## src/rtl/uart_sched_pkg.sv

```systemverilog
// Shared types and helpers for the UART packet scheduler.
package uart_sched_pkg;

  typedef enum logic [2:0] {
    ST_IDLE    = 3'd0,
    ST_ISSUE   = 3'd1,
    ST_WAIT_HI = 3'd2,
    ST_WAIT_LO = 3'd3,
    ST_FETCH   = 3'd4
  } sched_state_t;

  localparam logic [7:0] HDR_NIBBLE_MASK = 8'h0F;

  // Channel header: base in the high nibble, requester index in the low nibble.
  function automatic logic [7:0] make_hdr(input logic [7:0] base, input logic [3:0] idx);
    return (base & ~HDR_NIBBLE_MASK) | {4'h0, idx};
  endfunction

endpackage

```

## src/rtl/rr_arbiter.sv

```systemverilog
// Combinational rotate-priority arbiter: first request at or after ptr+1 wins.
module rr_arbiter #(
  parameter int unsigned N = 4
) (
  input  logic [N-1:0]         req,
  input  logic [$clog2(N)-1:0] ptr,
  output logic [$clog2(N)-1:0] gnt_idx,
  output logic                 gnt_any
);

  localparam int unsigned GW = $clog2(N);

  int unsigned idx;

  always_comb begin
    gnt_idx = '0;
    gnt_any = 1'b0;
    idx     = 0;
    for (int unsigned k = 1; k <= N; k++) begin
      idx = 32'(ptr) + k;
      if (idx >= N) idx = idx - N;
      if (!gnt_any && req[GW'(idx)]) begin
        gnt_any = 1'b1;
        gnt_idx = GW'(idx);
      end
    end
  end

endmodule

```

## src/rtl/uart_tx_sched.sv

```systemverilog
// Round-robin packet scheduler sharing one byte-serial UART transmitter
// between N_REQ stream sources, prefixing each packet with a channel header.
module uart_tx_sched
  import uart_sched_pkg::*;
#(
  parameter int unsigned N_REQ    = 4,
  parameter logic [7:0]  HDR_BASE = 8'hA0
) (
  input  logic                        clk,
  input  logic                        rst_n,
  input  logic                        en_i,
  input  logic [N_REQ-1:0]            req_valid_i,
  input  logic [N_REQ-1:0][7:0]       req_data_i,
  input  logic [N_REQ-1:0]            req_last_i,
  output logic [N_REQ-1:0]            req_ready_o,
  output logic [7:0]                  uart_data_o,
  output logic                        uart_valid_o,
  input  logic                        uart_busy_i,
  output logic [$clog2(N_REQ)-1:0]    grant_o,
  output logic                        active_o
);

  localparam int unsigned GW = $clog2(N_REQ);

  sched_state_t  state;
  logic [7:0]    byte_q;
  logic          last_q;
  logic [GW-1:0] grant_q;
  logic [GW-1:0] rr_ptr;
  logic [GW-1:0] arb_idx;
  logic          arb_any;

  rr_arbiter #(.N(N_REQ)) u_arb (
    .req     (req_valid_i),
    .ptr     (rr_ptr),
    .gnt_idx (arb_idx),
    .gnt_any (arb_any)
  );

  assign uart_data_o = byte_q;
  assign grant_o     = grant_q;

  // Packet FSM; strobe, ready and active are registered alongside the state.
  always_ff @(posedge clk or negedge rst_n) begin
    if (!rst_n) begin
      state        <= ST_IDLE;
      byte_q       <= 8'h00;
      last_q       <= 1'b0;
      grant_q      <= '0;
      rr_ptr       <= GW'(N_REQ - 1);
      uart_valid_o <= 1'b0;
      req_ready_o  <= '0;
      active_o     <= 1'b0;
    end else begin
      uart_valid_o <= 1'b0;
      case (state)
        ST_IDLE: begin
          if (en_i && arb_any) begin
            grant_q      <= arb_idx;
            rr_ptr       <= arb_idx;
            byte_q       <= make_hdr(HDR_BASE, 4'(arb_idx));
            last_q       <= 1'b0;
            uart_valid_o <= 1'b1;
            active_o     <= 1'b1;
            state        <= ST_ISSUE;
          end
        end
        ST_ISSUE: state <= ST_WAIT_HI;
        ST_WAIT_HI: begin
          if (uart_busy_i) state <= ST_WAIT_LO;
        end
        ST_WAIT_LO: begin
          if (!uart_busy_i) begin
            if (last_q) begin
              active_o <= 1'b0;
              state    <= ST_IDLE;
            end else begin
              req_ready_o <= N_REQ'(1) << grant_q;
              state       <= ST_FETCH;
            end
          end
        end
        ST_FETCH: begin
          if (req_valid_i[grant_q]) begin
            byte_q       <= req_data_i[grant_q];
            last_q       <= req_last_i[grant_q];
            uart_valid_o <= 1'b1;
            req_ready_o  <= '0;
            state        <= ST_ISSUE;
          end
        end
        default: begin
          req_ready_o <= '0;
          active_o    <= 1'b0;
          state       <= ST_IDLE;
        end
      endcase
    end
  end

endmodule

```

## config.mk

```make
export PLATFORM = ihp-sg13g2
export DESIGN_NAME = uart_tx_sched
export DESIGN_NICKNAME = d
export VERILOG_FILES = /design/src/rtl/uart_sched_pkg.sv /design/src/rtl/rr_arbiter.sv /design/src/rtl/uart_tx_sched.sv
export SDC_FILE = /design/constraint.sdc
export NUM_CORES = 1
export LEC_CHECK = 0
export BUFFER_PORTS_ARGS = -buffer_cell sg13g2_buf_1
export CAP_MARGIN = 20
export CORE_MARGIN = 20
export CORE_UTILIZATION = 35
export DETAILED_ROUTE_END_ITERATION = 7
export PLACE_DENSITY_LB_ADDON = 0.08
export SLEW_MARGIN = 20
export SYNTH_ARGS = -nofsm -noshare
export SYNTH_HDL_FRONTEND = slang
export SYNTH_SLANG_ARGS = --single-unit
```

## constraint.sdc

```tcl
create_clock -name clk -period 0.95 [get_ports clk]
set_input_delay 0.2375 -clock clk [delete_from_list [all_inputs] [get_ports clk]]
set_output_delay 0.2375 -clock clk [all_outputs]
set_load 0.01 [all_outputs]
```

# Yosys cells after proc, flatten, opt, wreduce, memory -nomap -nowiden
# Cells that the tools add are included.
dict set report totals {
  regBits 22
  in_bits 44
  out_inout_bits 16
}
dict set report op_classes {
  shifts 1
  n_bitwise 2
  n_lt_le_gt_ge 9
  eq_ne 10
  muxes 49
  n_reduce_logical 16
  add_sub_neg 8
}
# op count
set op_table {}
lappend op_table {{$mux 8} 3}
lappend op_table {{$mux 1} 17}
lappend op_table {{$bmux 8 s2} 1}
lappend op_table {{$mux 2} 8}
lappend op_table {{$pmux 8 s2} 1}
lappend op_table {{$lt 2x3->1 const B} 5}
lappend op_table {{$mux 3} 5}
lappend op_table {{$pmux 3 s5} 1}
lappend op_table {{$bmux 1 s2} 6}
lappend op_table {{$mux 4} 3}
lappend op_table {{$ne 2x2->1 const B} 6}
lappend op_table {{$pmux 4 s3} 1}
lappend op_table {{$reduce_and 4->1} 3}
lappend op_table {{$ge 3x3->1 const B} 3}
lappend op_table {{$sub 2x1->2 const B} 4}
lappend op_table {{$add 2x2->3 const B} 2}
lappend op_table {{$eq 3x2->1 const B} 2}
lappend op_table {{$reduce_or 3->1} 2}
lappend op_table {{$add 2x3->4 const B} 1}
lappend op_table {{$ge 4x3->1 const B} 1}
lappend op_table {{$logic_and 1x1->1} 4}
lappend op_table {{$pmux 1 s2} 2}
lappend op_table {{$shl 1x2->4 const A} 1}
lappend op_table {{$add 2x1->3 const B} 1}
lappend op_table {{9 further kinds} 12}

# Longest topological paths before layout
# Gate-level depths: netlist of the first run.
dict set report depth {
  depth_word 18
  mapped_depth 8
  depth_no_buf 5
}

# By module
# A second synthesis of the first run with hierarchy kept.
dict set report unflattened {
  cells_unflattened 125
  hier_area_um2 2427.6
}
# mod cells_each area_each_um2 seq_area_each_um2 n_inst
set by_module_without_submodules {}
lappend by_module_without_submodules {uart_tx_sched 110 2278.8 1077.8 1}
lappend by_module_without_submodules {rr_arbiter 15 148.7 0.0 1}

# Least setup slack after synthesis of the first run
# No wires, ideal clock.
dict set report synth_timing {
  path_kind {flip-flop to flip-flop}
  from {register grant_q[0], in the netlist grant_o[0]}
  to {register byte_q[0], in the netlist uart_data_o[0]}
  path_stages_with_launch 6
  t_arrival_ns 0.898
  slack_ns -0.071
  setup_ns 0.123
  required_time_ns 0.827
  path_buffers 1
  synth_period_minus_slack_ns 1.021
  cell_sequence {dfrbpq_1 -> mux4_1 -> inv_1 -> o21ai_1 -> buf_4 -> mux2_2}
}
dict set report synth_via {
  elab_chain_cells 4
  elab_cells_between_ends 8
  cone_classes {1 x eq/ne; 6 x mux; 1 x reduce/logical}
}
# element line_no
set synth_lines {}
lappend synth_lines {{start, declared} uart_tx_sched.sv:28} ;# logic [GW-1:0] grant_q;
lappend synth_lines {{start signal, assigned} uart_tx_sched.sv:59} ;# grant_q <= arb_idx;
lappend synth_lines {{$bmux 8 s2 / $bmux 1 s2 (equally long branches)} {uart_tx_sched.sv:85, uart_tx_sched.sv:84}}
lappend synth_lines {{$mux 8 (implied by the code) / $mux 1 (equally long branches)} {uart_tx_sched.sv:85, uart_tx_sched.sv:84}}
lappend synth_lines {{$mux 8 / $ne 2x2->1 (equally long branches)} --}
lappend synth_lines {{$pmux 8 s2 / $reduce_and 3->1 (equally long branches)} --}
lappend synth_lines {{end signal, assigned} uart_tx_sched.sv:61} ;# byte_q <= make_hdr(HDR_BASE, 4'(arb_idx));
lappend synth_lines {{end signal, assigned} uart_tx_sched.sv:85} ;# byte_q <= req_data_i[grant_q];
lappend synth_lines {{end, declared} uart_tx_sched.sv:26} ;# logic [7:0] byte_q;
# Several ways; a longest one is shown, not always the timed one. The select of a mux whose other input is x is not followed.
# A chain may end at the register's enable or synchronous reset.

# Worst setup path after layout of the first run
# Ends and elaborated chain as after synthesis.

==> impl_metrics.toml, run 1 <==
[timing]
slew_viol_final = 0
slew_headroom_pct = 90.6
worstMarginPinSlew_ns = 0.235
drv_fanout = 0
setup_viol = 14
fin_skew_ns = 0.00402
fin_crit_ns = 1.01
rsz0062_at_grt = "true"
whs_ns = 0.259
fin_crit_sh_pct = 107
clock.fmax_ghz = 0.985
hold_viol = 0
layout_setup_ws_ns = -0.0649

[run_status]
status = "finished, violations left"
failed_checks = "negative setup slack"

[grt]
overflow = 0
track_usage_pct = 5.43
antenna_found_initial = 0
grt_max_degree = 9
grt_pass1_vias = 1291
grt_pass1_wl_um = 8550

[cts]
cts_root_buf = "buf_4"
cts_buffers = 5
cts_sinks = 22
hold_buffers = 0
htreeDepth = 2
clkTransAtPathRegs_ns = 0.05
cts_buffer_depth = 2
cts_tree = "done"
clk-insertion-delay-late_ns = 0.19

[floorplanning]
taps = 0
num_rows = 20
die_h_um = 122
start_util_pct = 37.9
dieArea_um2 = 14800
core_um2 = 6130
top_level_ports = 60
die_width_um = 122

[power_and_ir_drop]
ir_drop_uv = 12200
power_leakage_uw = 0.204
cellPowerDensity_nw_per_um2 = 1270

[drt]
wire_per_inst_um = 25.8
ant_nets = 0
drt_iter0_markers = 105
dr_wl_metal4_um = 50
wl_metal2_um = 3200
vias = 1197
wirelength_um = 5570
vias_per_cell = 5.54
wl_metal3_um = 2320
drc = 0
drtPass1Iterations = 4

[run]
cap_violations = 0

[synthesis]
ys_top_cells_by_area = "dfrbpq_1, mux4_1, o21ai_1"
synth-simple-area-share_pct = 15.1
synth_compound_area_share_pct = 11.9
synthesis.area_um2 = 2330
yosysTopAreaCell = "dfrbpq_1"
yosysSeqAreaShare_pct = 46.3
muxShareOfSynthArea_pct = 18.9
synth.avg_cell_area_um2 = 19.2
synth_comb_area_leader = "multiplexers"
synth_cell_types = 25
yosys_register_bits = 22
synth_warnings = 1
synthFlopType = "dfrbpq_1"
yosysTopAreaCellShare_pct = 46.3
syn-num-nets = 165
synth_xor_area_share_pct = 0
syn_inst = 121

[cells_and_area]
areaGrowthSynthToFinish_pct = 32.3
nets = 259
fillers = 374
final_common_cell = "buf_1"
most-common-layout-cells = "buf_1, dfrbpq_1, inv_1, o21ai_1, mux4_1"
diodes = 0
final_area_um2 = 3080
drive_gt1_share_pct = 12.5

[setup_path]
crit_required_ns = 1.03
crit_type = "register to register"
start_kind = "register"
cp-end-kind = "register"
worst-path-max-fanout = 8
critical_path_arrival_ns = 1.09

[placed_design]
postPlaceCellArea_um2 = 2930
place.detailed.hpwl_um = 4710
gp_congestion = 0.564
port-buffer-count = 59

[hold_path]
hold_path.class = "input port to async pin"
cell usage after synthesis (all sizes together), types with 4 or more instances:
| cell type | number |
|---|---|
| inv | 13 |
| nand2 | 4 |
| nor3 | 6 |
| a21o | 7 |
| nor2 | 9 |
| a21oi | 8 |
| nand3 | 9 |
| buf | 7 |
| o21ai | 12 |
| dfrbpq | 22 |
| mux4 | 10 |
what timing repair did:
| action | in CTS | in global routing |
|---|---|---|
| endpoints found under the hold margin | 0 | 0 |
| setup buffers | 5 | 1 |
| resized for setup | 2 | 3 |
| pin swaps | 4 | 4 |
| setup endpoints to repair | 13 | 20 |
sequential cells by signal, summed over array words and instances, names as in the netlist:
signal / count
uart_data_o: 8
req_ready_o: 4
state: 3
last_q: 1
grant_o: 2
uart_valid_o: 1
rr_ptr: 2
active_o: 1
cell type report:
| cell class | count | area (µm²) | share of cell area [%] |
|---|---|---|---|
| Clock inverter | 2 | 10.9 | 0.354 |
| Clock buffer | 6 | 79.8 | 2.59 |
| Sequential cell | 22 | 1080 | 35.1 |
| Multi-Input combinational cell | 79 | 1070 | 34.8 |
| Inverter | 13 | 72.6 | 2.36 |
| Timing Repair Buffer | 94 | 764 | 24.8 |
worst max-delay path: stages, from the launching register on:
cell and delay, ns:
dfrbpq_2 0.20, mux4_1 0.22, inv_2 0.03, o21ai_1 0.12, buf_4 0.16, mux2_2 0.18
where the power goes:
part / internal [µW] / switching, µW
sequential: 1750 / 125
combinational: 911 / 708
clock: 212 / 214
worst paths after layout:
| path | startpoint | end | slack, ns | depth (start not counted) |
|---|---|---|---|---|
| worst min-delay path | rst_n | req_ready_o[0] | 0.26 | 1 |
| worst max-delay path | grant_o[0] | uart_data_o[0] | -0.06 | 5 |
| min in group clk | uart_data_o[6] | uart_data_o[6] | 0.30 | 2 |
| max in group asynchronous | rst_n | grant_o[1] | 0.39 | 2 |
| worst min register to register | uart_data_o[6] | uart_data_o[6] | 0.30 | 2 |
| worst max register to register | grant_o[0] | uart_data_o[0] | -0.06 | 5 |
metrics by stage:
| stage | total power (µW) | setup WS (ns) | utilization [%] | TNS, ns | std cells |
|---|---|---|---|---|---|
| after CTS | 3930 | -0.0691 | 50.0 | -0.611 | 215 |
| after global routing | 4150 | -0.114 | 50.2 | -1.51 | 216 |
| after global placement | 3440 | -0.154 | 47.8 | -2.03 | 202 |
| final | 3920 | -0.0649 | 50.2 | -0.602 | 216 |
| after detailed placement | 3460 | -0.167 | 47.8 | -2.31 | 202 |
| after floorplan | 2930 | -0.0600 | - | -0.506 | 121 |
logic make-up after synthesis:
kind of cell	count (synthesis)
DFF	22
buffers and inverters	20
and+or+nand+nor	39
muxes	13
AOI/OAI and AO/OA	27
routing by layer:
layer   track usage (%)  share of wire [%]  up-vias
Metal5                0                  0        -
Metal4           0.0984               0.90        0
Metal3             8.54                 42       15
Metal2             13.7                 57      536
Metal1                -                  -      646
No activity file was read; power rests on OpenSTA's default activity.
==> inputs of run 2 (changes only) <==
--- a/config.mk
+++ b/config.mk
@@ -7,6 +7,7 @@
 export LEC_CHECK = 0
 export BUFFER_PORTS_ARGS = -buffer_cell sg13g2_buf_1
 export CAP_MARGIN = 20
+export CORE_ASPECT_RATIO = 0.6
 export CORE_MARGIN = 20
 export CORE_UTILIZATION = 35
 export DETAILED_ROUTE_END_ITERATION = 7
==> run 2 against run 1 <==
The run still ends with negative setup slack unresolved; sequential share of layout area is 0.23 points higher; clock-buffer cell count stayed put; total power decreased by 0.60%; highest routed layer is now Metal5; critical path type unchanged.
==> impl_metrics.toml, run 2 (synthesized netlist as in run 1, its figures left out) <==
[run_status]
status = "finished, violations left"
failed_checks = "negative setup slack"

[setup_path]
cp-end-kind = "register"
path_buf_inv = 1
crit_required_ns = 1.02
start_kind = "register"
slowest_delay_ns = 0.24
r2r-start = "grant_o[0]"
critPathTopFamily = "compound AO/OA/AOI/OAI gates"
critical_path_arrival_ns = 1.09
crit_type = "register to register"
crit_chain = "mux4_1 -> buf_2 -> o21ai_1 -> a21o_2 -> a21o_1"
r2r_cells = 5
rr_endpoint = "req_ready_o[1]"
crit_slowest_cell = "mux4_1"
worst-path-max-fanout = 4
reg2reg_slack_ns = -0.07

[run]
cap_violations = 0

[timing]
slew_viol_final = 0
slew_headroom_pct = 93.0
setup_viol = 13
rsz0062_at_grt = "true"
fin_skew_ns = 0.00823
drv_fanout = 0
layout_setup_ws_ns = -0.0665
worstMarginPinSlew_ns = 0.176
fin_crit_ns = 1.02
clock.fmax_ghz = 0.984
fin_crit_sh_pct = 107
hold_viol = 0
whs_ns = 0.291

[floorplanning]
start_util_pct = 39.2
core_um2 = 5930
num_rows = 15
dieArea_um2 = 15000
top_level_ports = 60
die_width_um = 145
die_h_um = 103
taps = 0

[drt]
wirelength_um = 6030
vias_per_cell = 5.59
dr_wl_metal4_um = 47
ant_nets = 0
wl_metal3_um = 2560
drc = 0
drtPass1Iterations = 4
wl_metal2_um = 3410
wire_per_inst_um = 27.9
drt_iter0_markers = 38
vias = 1208

[cells_and_area]
utilization_pct = 51.5
final_common_cell = "buf_1"
diodes = 0
final_area_um2 = 3060
areaGrowthSynthToFinish_pct = 31.4
nets = 259
most-common-layout-cells = "buf_1, dfrbpq_1, inv_1, o21ai_1"
drive_gt1_share_pct = 14.4
largest_reg_flops = 8
fillers = 349
final_cells = 216

[cts]
htreeDepth = 2
cts_buffers = 5
clkTransAtPathRegs_ns = 0.05
cts_buffer_depth = 2
hold_buffers = 0
cts_tree = "done"
cts_root_buf = "buf_4"
cts_sinks = 22
clk-insertion-delay-late_ns = 0.19

[placed_design]
port-buffer-count = 59
gp_congestion = 0.547
place.detailed.hpwl_um = 5170
postPlaceCellArea_um2 = 2890
dp.cells = 202

[power_and_ir_drop]
ir_drop_uv = 28400
total_power_uw = 3890
power_leakage_uw = 0.196
cellPowerDensity_nw_per_um2 = 1270

[grt]
grt_pass1_wl_um = 8880
track_usage_pct = 5.42
grt_pass1_vias = 1253
grt_max_degree = 9
antenna_found_initial = 0
overflow = 0

[hold_path]
hold_path.class = "input port to async pin"
run 2: timing repair:
action	in CTS	in global routing
setup endpoints to repair	13	18
resized for setup	8	4
setup buffers	2	4
hold endpoints to repair	0	0
pin swaps	6	4
run 2: cell type report:
class	instances	area (µm²)	area share [%]
clock buffers	6	79.8	2.61
clock inverters	2	10.9	0.356
inverters	13	72.6	2.37
multi-input cells	79	1080	35.2
flip-flops and latches	22	1080	35.3
repair buffers	94	738	24.2
run 2: worst max-delay path by stage:
| stage | depth (start not counted) | start | to |
|---|---|---|---|
| floorplan | 8 | req_valid_i[3] | uart_data_o[7] |
| detailed placement | 6 | req_valid_i[3] | req_ready_o[1] |
| global route | 7 | grant_o[0] | uart_data_o[5] |
| finish | 5 | grant_o[0] | req_ready_o[1] |
| global placement | 6 | req_valid_i[2] | uart_data_o[0] |
| CTS | 5 | grant_o[0] | req_ready_o[1] |
run 2: stage by stage:
stage,worst slack [ns],setup TNS (ns)
final,-0.0665,-0.463
after global routing,-0.104,-1.14
after CTS,-0.0542,-0.381
after detailed placement,-0.204,-2.50
after global placement,-0.128,-1.86
after floorplan,-0.0600,-0.506
run 2: power by group:
part,total (µW),switching [µW],internal [µW]
Clock,423,211,212
Combinational,1590,723,868
Sequential,1880,133,1750
Total,3890,1070,2830
run 2: metal layers:
| metal | part of all wire, % | global-route usage [%] |
|---|---|---|
| Metal5 | 0.20 | 0 |
| Metal4 | 0.78 | 0 |
| Metal3 | 42 | 8.41 |
| Metal2 | 57 | 14.0 |
==> inputs of run 3 (changes only) <==
==> constraint.sdc (replaced) <==
create_clock -name clk -period 0.95 [get_ports clk]
set_input_delay 0.0475 -clock clk [delete_from_list [all_inputs] [get_ports clk]]
set_output_delay 0.0475 -clock clk [all_outputs]
set_load 0.01 [all_outputs]
==> run 3 against run 2 <==
The flow still finishes with violations (negative setup slack); worst hold slack lost 0.19 ns; clock skew shrank 0.00057 ns; clock power is essentially flat; via count is essentially flat; combinational power grew 10%.
==> impl_metrics.toml, run 3 (synthesized netlist as in run 1, its figures left out) <==
[setup_path]
crit_chain = "nor2_2 -> nand4_1 -> o21ai_1 -> buf_4 -> mux2_2"
slowest_delay_ns = 0.20
start_kind = "register"
cp-end-kind = "register"
rr_endpoint = "uart_data_o[0]"
reg2reg_slack_ns = -0.06
crit_required_ns = 1.03
crit_cells = 5
crit_type = "register to register"
worst-path-max-fanout = 7
r2r_cells = 5
critical_path_arrival_ns = 1.08
critPathTopFamily = "simple AND/OR/NAND/NOR gates"
crit_slowest_cell = "dfrbpq_2"
path_buf_inv = 1
r2r-start = "state[0]"

[drt]
drt_iter0_markers = 79
vias_per_cell = 5.55
drc = 0
wl_metal3_um = 2630
wirelength_um = 6120
wl_metal2_um = 3370
vias = 1209
drtPass1Iterations = 4
wire_per_inst_um = 28.1
ant_nets = 0
dr_wl_metal4_um = 114

[cells_and_area]
drive_gt1_share_pct = 18.8
multi_input_area_um2 = 1120
fillers = 341
final-seq-area_um2 = 1080
most-common-layout-cells = "buf_1, dfrbpq_1, inv_1, o21ai_1, mux4_1"
final_common_cell = "buf_1"
diodes = 0
nets = 261
areaGrowthSynthToFinish_pct = 36.7
largest_reg_flops = 8

[cts]
cts_root_buf = "buf_4"
clkTransAtPathRegs_ns = 0.05
clk-insertion-delay-late_ns = 0.20
cts_buffers = 5
cts_sinks = 22
htreeDepth = 2
cts_buffer_depth = 2
hold_buffers = 0
cts_tree = "done"

[timing]
fin_crit_sh_pct = 106
slew_viol_final = 0
setup_viol = 13
fin_crit_ns = 1.01
drv_fanout = 0
whs_ns = 0.0997
layout_setup_ws_ns = -0.0585
fin_skew_ns = 0.00766
worstMarginPinSlew_ns = 0.202
rsz0062_at_grt = "true"
slew_headroom_pct = 92.0
clock.fmax_ghz = 0.992
hold_viol = 0

[grt]
grt_max_degree = 9
track_usage_pct = 5.65
antenna_found_initial = 0
grt_pass1_wl_um = 9140
grt_pass1_vias = 1335
overflow = 0

[run]
cap_violations = 0

[placed_design]
gp_congestion = 0.526
dpl_worst_slack_ns = -0.0741
port-buffer-count = 59
place.detailed.hpwl_um = 5200

[floorplanning]
num_rows = 15
core_um2 = 5930
top_level_ports = 60
start_util_pct = 39.2
taps = 0
die_width_um = 145
dieArea_um2 = 15000
die_h_um = 103

[power_and_ir_drop]
cellPowerDensity_nw_per_um2 = 1280
ir_drop_uv = 6970
power_leakage_uw = 0.191

[hold_path]
hold_end = "state[0]"
hold-path-cell-count = 3
min_from = "uart_busy_i"
hold_path.class = "input port to register"

[run_status]
failed_checks = "negative setup slack"
status = "finished, violations left"
[run 3: layout make-up]
class	count	area share (%)
Sequential cell	22	34.1
Inverter	13	2.34
Multi-Input combinational cell	79	35.2
Clock inverter	2	0.342
Clock buffer	6	2.51
Timing Repair Buffer	96	25.6
[run 3: worst reg2reg max path: stages (launching register included)]
cell and delay [ns]:
dfrbpq_2 0.20, nor2_2 0.10, nand4_1 0.17, o21ai_1 0.09, buf_4 0.15, mux2_2 0.18
[run 3: per-layer routing]
| layer | part of all wire, % | track usage (%) | up-vias |
|---|---|---|---|
| Metal1 | - | - | 653 |
| Metal2 | 55 | 14.2 | 536 |
| Metal3 | 43 | 9.06 | 20 |
| Metal4 | 1.9 | 0 | 0 |
| Metal5 | 0 | 0 | - |
[run 3: power breakdown]
group,total [µW],switching (µW),internal [µW]
sequential,1890,139,1750
clock,421,209,212
combinational,1750,770,984
total,4070,1120,2950
[run 3: worst max path at each step]
stage | start | to
after CTS | grant_o[0] | uart_data_o[0]
final | state[0] | uart_data_o[0]
after detailed placement | grant_o[0] | uart_data_o[5]
after floorplan | grant_o[0] | uart_data_o[0]
after global placement | grant_o[0] | uart_data_o[7]
after global routing | grant_o[0] | uart_data_o[2]
[run 3: timing repair]
| item | CTS | global route |
|---|---|---|
| resized for setup | 13 | 13 |
| pin swaps | 4 | 6 |
| endpoints found under the hold margin | 0 | 0 |
| setup endpoints to repair | 12 | 20 |
| setup buffers | 4 | 3 |
[run 3: per-stage QoR]
| stage | cell area, µm² | power [µW] | instances | utilization [%] | setup TNS, ns |
|---|---|---|---|---|---|
| after detailed placement | 2890 | 3420 | 203 | 48.7 | -0.442 |
| after global placement | 2890 | 3400 | 203 | 48.7 | -0.174 |
| final | 3180 | 4070 | 218 | 53.6 | -0.537 |
| after CTS | 3090 | 3960 | 215 | 52.1 | -0.450 |
| after floorplan | 2340 | 2950 | 121 | - | -0.0796 |
| after global routing | 3180 | 4310 | 218 | 53.6 | -1.40 |
